[src/rtl/wptr_full.sv]
// Write-side pointer, memory address/enable and full/level/almost-full/overflow flags for an async FIFO.
// Optional almost-full comparator is built only when ASYNC_FIFO_ALMOST_FULL_EN is defined.
module wptr_full #(
    parameter int ADDR_WIDTH = 6,
    parameter int AF_THRESH  = 2**ADDR_WIDTH - 4
) (
    input  logic                  clk,
    input  logic                  rst,
    input  logic                  winc,
    input  logic [ADDR_WIDTH:0]   wq2_rptr,
    output logic                  wen,
    output logic [ADDR_WIDTH-1:0] waddr,
    output logic [ADDR_WIDTH:0]   wptr,
    output logic                  wfull,
    output logic [ADDR_WIDTH:0]   wlevel,
    output logic                  walmost_full,
    output logic                  wovf
);

    localparam int PW = ADDR_WIDTH + 1;

    if ((AF_THRESH < 1) || (AF_THRESH > 2**ADDR_WIDTH)) begin : g_bad_thresh
        $error("wptr_full: AF_THRESH out of range");
    end

    // Gray to binary: each binary bit is the XOR of all Gray bits at or above it.
    function automatic logic [PW-1:0] gray2bin(input logic [PW-1:0] g);
        logic [PW-1:0] b;
        b[PW-1] = g[PW-1];
        for (int i = PW - 2; i >= 0; i--) begin
            b[i] = b[i+1] ^ g[i];
        end
        return b;
    endfunction

    logic [PW-1:0] wbin_r;
    logic [PW-1:0] wbin_next_s;
    logic [PW-1:0] wgray_next_s;
    logic [PW-1:0] rbin_s;
    logic [PW-1:0] full_ptr_s;
    logic [PW-1:0] level_next_s;
    logic          full_next_s;

    // Next-state pointer, full compare and occupancy from the synchronized read pointer.
    always_comb begin
        wen          = 1'b0;
        wbin_next_s  = wbin_r;
        wgray_next_s = {PW{1'b0}};
        rbin_s       = gray2bin(wq2_rptr);
        full_ptr_s   = {~wq2_rptr[ADDR_WIDTH:ADDR_WIDTH-1], wq2_rptr[ADDR_WIDTH-2:0]};
        full_next_s  = 1'b0;
        level_next_s = {PW{1'b0}};
        if (rst) begin
            wen = 1'b0;
        end else begin
            wen = winc & ~wfull;
        end
        wbin_next_s  = wbin_r + {{(PW-1){1'b0}}, wen};
        wgray_next_s = wbin_next_s ^ (wbin_next_s >> 1);
        full_next_s  = (wgray_next_s == full_ptr_s);
        level_next_s = wbin_next_s - rbin_s;
    end

    assign waddr = wbin_r[ADDR_WIDTH-1:0];

    // Pointer and status registers; overflow is sticky until reset.
    always_ff @(posedge clk) begin
        if (rst) begin
            wbin_r <= {PW{1'b0}};
            wptr   <= {PW{1'b0}};
            wfull  <= 1'b0;
            wlevel <= {PW{1'b0}};
            wovf   <= 1'b0;
        end else begin
            wbin_r <= wbin_next_s;
            wptr   <= wgray_next_s;
            wfull  <= full_next_s;
            wlevel <= level_next_s;
            wovf   <= wovf | (winc & wfull);
        end
    end

`ifdef ASYNC_FIFO_ALMOST_FULL_EN
    // Almost-full tracks the same next-state level as wlevel.
    always_ff @(posedge clk) begin
        if (rst) begin
            walmost_full <= 1'b0;
        end else begin
            walmost_full <= (level_next_s >= PW'(AF_THRESH));
        end
    end
`else
    assign walmost_full = 1'b0;
`endif

endmodule

[config.mk]
export PLATFORM = ihp-sg13g2
export DESIGN_NAME = wptr_full
export DESIGN_NICKNAME = d
export VERILOG_FILES = /design/src/rtl/wptr_full.sv
export SDC_FILE = /design/constraint.sdc
export NUM_CORES = 1
export LEC_CHECK = 0
export BUFFER_PORTS_ARGS = -buffer_cell sg13g2_buf_4
export CORE_ASPECT_RATIO = 0.7
export CORE_MARGIN = 35
export CORE_UTILIZATION = 55
export CTS_CLUSTER_DIAMETER = 40
export DETAILED_ROUTE_END_ITERATION = 7
export PLACE_DENSITY = 0.76
export REMOVE_ABC_BUFFERS = 1
export SLEW_MARGIN = 20
export SYNTH_ARGS = -nofsm -noshare
export SYNTH_HDL_FRONTEND = slang
export SYNTH_SLANG_ARGS = --single-unit
[constraint.sdc]
create_clock -name clk -period 2.7 [get_ports clk]
set_input_delay 0.405 -clock clk [delete_from_list [all_inputs] [get_ports clk]]
set_output_delay 0.405 -clock clk [all_outputs]
set_load 0.05 [all_outputs]
==> metrics, run 1 <==
status=finished, final reports clean; buffers and inverters on the worst path=1; vias in the first global route=1,740; Max Freq=477 MHz; Top delay family on crit path=XOR/XNOR gates; grt ovf=0; 1st-pass router iterations=4; Worst Setup End Kind=flip-flop; Setup Fix Bufs, Post-CTS=0; max-slew violations=0; Final ANT Viol Nets=0; Clk Tree Root Cell=buf_4; mapped cell area=3220 µm²; DR vias/cell=5.60; Metal2 Wirelength=3130 µm; WS Path Type=in -> reg; CP Launch Type=primary input; setup ws final=0.605 ns; Net count, final=291; drt wl/cell=23.0 µm; CP max stage cell=a21oi_1; Skew-Pair Late Insertion Delay=0.19 ns; drt drc=0; Die Area=21,600 µm²; Worst EP arrival=2.18 ns; initial antenna violation count=0; Global Route Usage Sum=4.15%; Die Wd=161 µm; Sw Pwr=222 µW; Hold WC Path Type=reg -> reg; Pleak=126 nW; clock sinks=22; Place WS=0.428 ns; clock power share=17.1%; layout cell share with drive strength beyond 1=15.3%; final core utilization=69.1%; row cnt=16; CTS Buf Count=5; core area=5520 µm²; CP Max Fanout=7; routed via count=1,573; multi-input combinational cell area=1880 µm²; maxcap violations=0; Synth Flop Type=dfrbpq_1; well tap count=0; Power Dens Cells=224 nW/µm²; Sw Ratio=26.0%; ANT cells=0; WL final=6470 µm; min Tclk post-route=2.10 ns; grt Metal3 use=7.85%; 1st-iter DRT viols=58; Cells after Synth=222; Peak supply drop=1730 µV; Slew headroom=85.1%; Distinct cells, synth=34; Clk pin slew, worst setup/hold paths=0.05 ns; register area=1080 µm²; cells along the critical path=buf_4 -> xor2_1 -> xnor2_1 -> xnor2_1 -> a21o_2 -> a21oi_1 -> nand3b_1 -> a21oi_1 -> nor4_1 -> mux2_1; io pins=34; Mean Syn Cell Area=14.5 µm²; sequential cell area fraction in the yosys report=33.5%; Req. time, crit path=2.78 ns; # setup viols final=0; TNS Setup=0 ns; P_int=631 µW; worst slew pin tran=0.374 ns; combinational share of power=27.2%; reg-to-reg setup timing slack=0.77 ns; Area contributors post-synth=dfrbpq_1 (34%), xnor2_1 (17%), nor2_1 (7.0%); flops & latches, synth=22; maximum clock insertion buffer count=2; DR WL Metal3=3290 µm; WL Metal4=51 µm; cts repair resizes=0; CTS Hold Buffers Added=0; Initial Util=58.3%; final worst path period share=77.6%; Final Hold Fails=0; Metal2 GRT Util=8.85%; Post-DP Area=3730 µm²; GPL Wtd Cong=0.494; H-tree lvl count=2; warnings from Yosys=1; GRT Metal4 Usage=0%; Final Cell Area=3810 µm²; Setup Skew=0.00459 ns; fill count=295; register share of total power=55.7%; pin count of the biggest net entering global routing=9; fraction of synthesized cell area taken by the top area cell type=33.5%; CTS tree=done; dpl hpwl=5450 µm; RSZ-0062 raised after global routing=no; Synth area leader=dfrbpq_1; max-fanout violation count=0; crit-path max cell delay=0.25 ns; area grow syn2layout=18.5%; first-pass GRT wire length=10,400 µm; GR peak layer=Metal2; Die H=134 µm; I/O Buffers=32
[synthesized netlist by cell type (5+ instances only)]
library cell,count
a21oi_1,14
inv_1,6
dfrbpq_1,22
xor2_1,5
a22oi_1,8
buf_8,5
xnor2_1,38
nand2_1,16
nor2_1,31
buf_2,5
o21ai_1,20
nand3_1,7
nor2b_1,8
[placed cells by master, fill, tap and decap left out, types with 2 or more instances in the layout]
cell type   n
a21oi_1    14
buf_1      13
nor2_1     31
o21ai_1    20
a21o_1      3
inv_2       2
nor4_1      2
buf_4      37
nand4_1     4
tiehi      22
dfrbpq_1   22
and2_1      3
xor2_1      5
nor2b_1     8
a22oi_1     8
nand2_1    16
inv_1       8
nand3_1     7
a221oi_1    3
xnor2_1    38
mux2_1      4
[worst register-to-register path, delay by kind of cell (launching register included)]
kind	cells	stage delay (ns)
AOI/OAI and AO/OA	2	0.17
DFF	1	0.28
muxes	1	0.20
and+or+nand+nor	3	0.65
xor gates and xnor gates	1	0.22
buffers and inverters	2	0.31
[state kept, by name (all words and copies together), names as in the netlist]
| register | count |
|---|---|
| wbin_r | 6 |
| wfull | 1 |
| wlevel | 7 |
| wovf | 1 |
| wptr | 7 |
[logic make-up (layout without fill, tap and decap cells)]
logic type,after synthesis,in the layout,synth area share (%)
buf+inv,22,60,7.68
flops,22,22,33.5
compound gates,50,50,15.7
simple gates,79,79,20.9
xor+xnor,43,43,19.4
other cells,2,23,0.452
mux,4,4,2.26
[final timing paths]
path,startpoint,endpoint,cells after the start
max reg2reg,wbin_r[2],wlevel[4],9
min reg2reg,wovf,wovf,2
min,wovf,wovf,2
max,wq2_rptr[6],wlevel[4],10
[per-stage QoR]
| step | power (mW) | hold WS [ns] | cells |
|---|---|---|---|
| 3_3_place_gp | 0.711 | 0.281 | 274 |
| 2_1_floorplan | 0.639 | 0.405 | 229 |
| 3_5_place_dp | 0.714 | 0.293 | 274 |
| 4_1_cts | 0.860 | 0.306 | 281 |
| 5_1_grt | 0.893 | 0.337 | 281 |
| 6_report | 0.854 | 0.309 | 281 |
[per-layer routing]
layer	vias to the layer above	part of all wire, %
Metal5	-	0
Metal4	0	0.79
Metal3	14	51
Metal2	702	48
Metal1	857	-
[area by class of cell]
| cell class | count | share of cell area, % |
|---|---|---|
| Clock buffer | 5 | 1.90 |
| Clock inverter | 2 | 0.286 |
| Tie cell | 23 | 4.38 |
| Multi-Input combinational cell | 176 | 49.2 |
| Sequential cell | 22 | 28.3 |
| Inverter | 8 | 1.24 |
| Timing Repair Buffer | 45 | 14.7 |
[power by group through the flow]
| stage | Combinational, mW | Clock, mW | Sequential, mW |
|---|---|---|---|
| 2_1_floorplan | 0.119 | 0 | 0.519 |
| 3_3_place_gp | 0.230 | 0 | 0.482 |
| 3_5_place_dp | 0.232 | 0 | 0.482 |
| 4_1_cts | 0.233 | 0.151 | 0.476 |
| 5_1_grt | 0.254 | 0.163 | 0.476 |
| 6_report | 0.232 | 0.146 | 0.476 |
Note: power is estimated with default switching activity, not from simulation.
==> run 2, diff against run 1 <==
- CORE_UTILIZATION: 55 -> 52
- PLACE_DENSITY: 0.76 -> 0.75
- clock period: 2.7 -> 1.9 ns (I/O delays scaled with it)
==> metrics, run 2 (synthesis gave the netlist of run 1 again) <==
Setup Skew=0.00795 ns; most used cell, CP=xnor2_1; Net count, final=317; io pins=34; Skew-Pair Late Insertion Delay=0.20 ns; dpl hpwl=5850 µm; worst slew pin tran=0.329 ns; Die H=136 µm; I/O Buffers=32; initial antenna violation count=0; buffers and inverters on the worst path=2; Worst Hold Launch=winc; total chip power=1.24 mW; area grow syn2layout=24.5%; Clk pin slew, worst setup/hold paths=0.04 ns; max-slew violations=0; core area=5660 µm²; commonest non-fill, non-tap cell in the layout=xnor2_1; Clk Tree Root Cell=buf_4; Final Hold Fails=0; layout cell share with drive strength beyond 1=15.0%; Power Dens Cells=311 nW/µm²; commonest cells after routing, fill and taps aside=xnor2_1 (38), buf_4 (37), buf_1 (36); maxcap violations=0; crit-path max cell delay=0.21 ns; maximum clock insertion buffer count=2; fill count=303; R2R depth=10; TNS Setup=0 ns; 1st-pass router iterations=4; clock power share=16.9%; drt drc=0; Pleak=122 nW; Regs by FF count=wlevel x7, wptr x7, wbin_r x6; WL final=7070 µm; Global Route Usage Sum=4.24%; vias in the first global route=1,720; drt wl/cell=23.0 µm; Sw Ratio=26.7%; clock sinks=22; CTS tree=done; max-fanout violation count=0; hold endpoint=wovf; DR vias/cell=5.65; pin count of the biggest net entering global routing=9; final worst path period share=92.5%; H-tree lvl count=2; ANT cells=0; row cnt=16; CTS Buf Count=5; Worst EP arrival=1.83 ns; GPL Wtd Cong=0.499; Peak supply drop=3230 µV; multi-input combinational cell area=1880 µm²; Hold WC Path Type=in -> reg; Top delay family on crit path=compound AO/OA/AOI/OAI gates; status=finished, final reports clean; Worst Setup End Kind=flip-flop; Slew headroom=86.9%; min Tclk post-route=1.76 ns; 1st-iter DRT viols=74; Sw Pwr=333 µW; worst r2r src=wbin_r[0]; Place WS=0.0208 ns; Die Wd=164 µm; register area=1080 µm²; CP max stage cell=mux2_1; reg-to-reg setup timing slack=0.15 ns; Min-Delay Path Depth=3; cts repair resizes=0; CP Max Fanout=7; register share of total power=54.2%; cells along the critical path=buf_4 -> xnor2_1 -> xnor2_1 -> xnor2_1 -> a22oi_1 -> a21oi_1 -> buf_1 -> a21oi_2 -> o21ai_1 -> a221oi_1 -> mux2_1; routed via count=1,734; # setup viols final=0; WS Path Type=in -> reg; setup ws final=0.143 ns; P_int=912 µW; Req. time, crit path=1.97 ns; well tap count=0; RSZ-0062 raised after global routing=no; Max Freq=569 MHz; CP Launch Type=primary input; Final ANT Viol Nets=0; Die Area=22,300 µm²; combinational share of power=28.8%; CP Depth=11; grt ovf=0; FF-to-FF End=wlevel[6]; first-pass GRT wire length=10,700 µm; Initial Util=56.8%
[run 2: layout make-up]
| type | count | area share, % |
|---|---|---|
| multi-input combinational | 176 | 46.9 |
| timing repair buffer | 71 | 18.8 |
| tie | 23 | 4.17 |
| clock buffer | 5 | 1.81 |
| sequential | 22 | 26.9 |
| clock inverter | 2 | 0.272 |
| inverter | 8 | 1.18 |
[run 2: worst max-delay path by stage]
stage	from	to
3_5_place_dp	wq2_rptr[6]	wlevel[6]
5_1_grt	wq2_rptr[3]	wlevel[6]
4_1_cts	wbin_r[0]	wlevel[6]
6_report	wq2_rptr[6]	wlevel[6]
2_1_floorplan	wfull	wlevel[4]
3_3_place_gp	winc	wlevel[6]
[run 2: tightest hold or removal path: cells and delay by family]
kind | cells | cell delay [ns]
and+or+nand+nor | 1 | 0.04
buffers and inverters | 1 | 0.06
AOI/OAI and AO/OA | 1 | 0.07
[run 2: metal layers]
layer | wire (µm) | track usage [%] | part of all wire, %
Metal2 | 3370 | 9.40 | 48
Metal3 | 3530 | 7.73 | 50
Metal5 | 11 | 0 | 0.16
Metal4 | 168 | 0 | 2.4
[run 2: power by group through the flow]
stage	clock, mW	sequential (mW)	combinational (mW)
after global routing	0.229	0.677	0.387
after detailed placement	0	0.684	0.354
after floorplan	0	0.738	0.169
final	0.211	0.675	0.359
after global placement	0	0.682	0.350
after CTS	0.213	0.675	0.356
[run 2: what timing repair did]
item,4_1_cts,5_1_grt
hold endpoints to repair,0,0
setup buffers,0,4
hold buffers,0,0
setup endpoints to repair,0,3
[run 2: through the flow]
stage / instance area (µm²) / instances / util (%) / hold WS [ns]
final: 4000 / 307 / 70.7 / 0.298
after floorplan: 3170 / 229 / - / 0.338
after CTS: 3970 / 303 / 70.2 / 0.299
after global placement: 3890 / 296 / 68.7 / 0.280
after detailed placement: 3890 / 296 / 68.7 / 0.296
after global routing: 4000 / 307 / 70.7 / 0.296
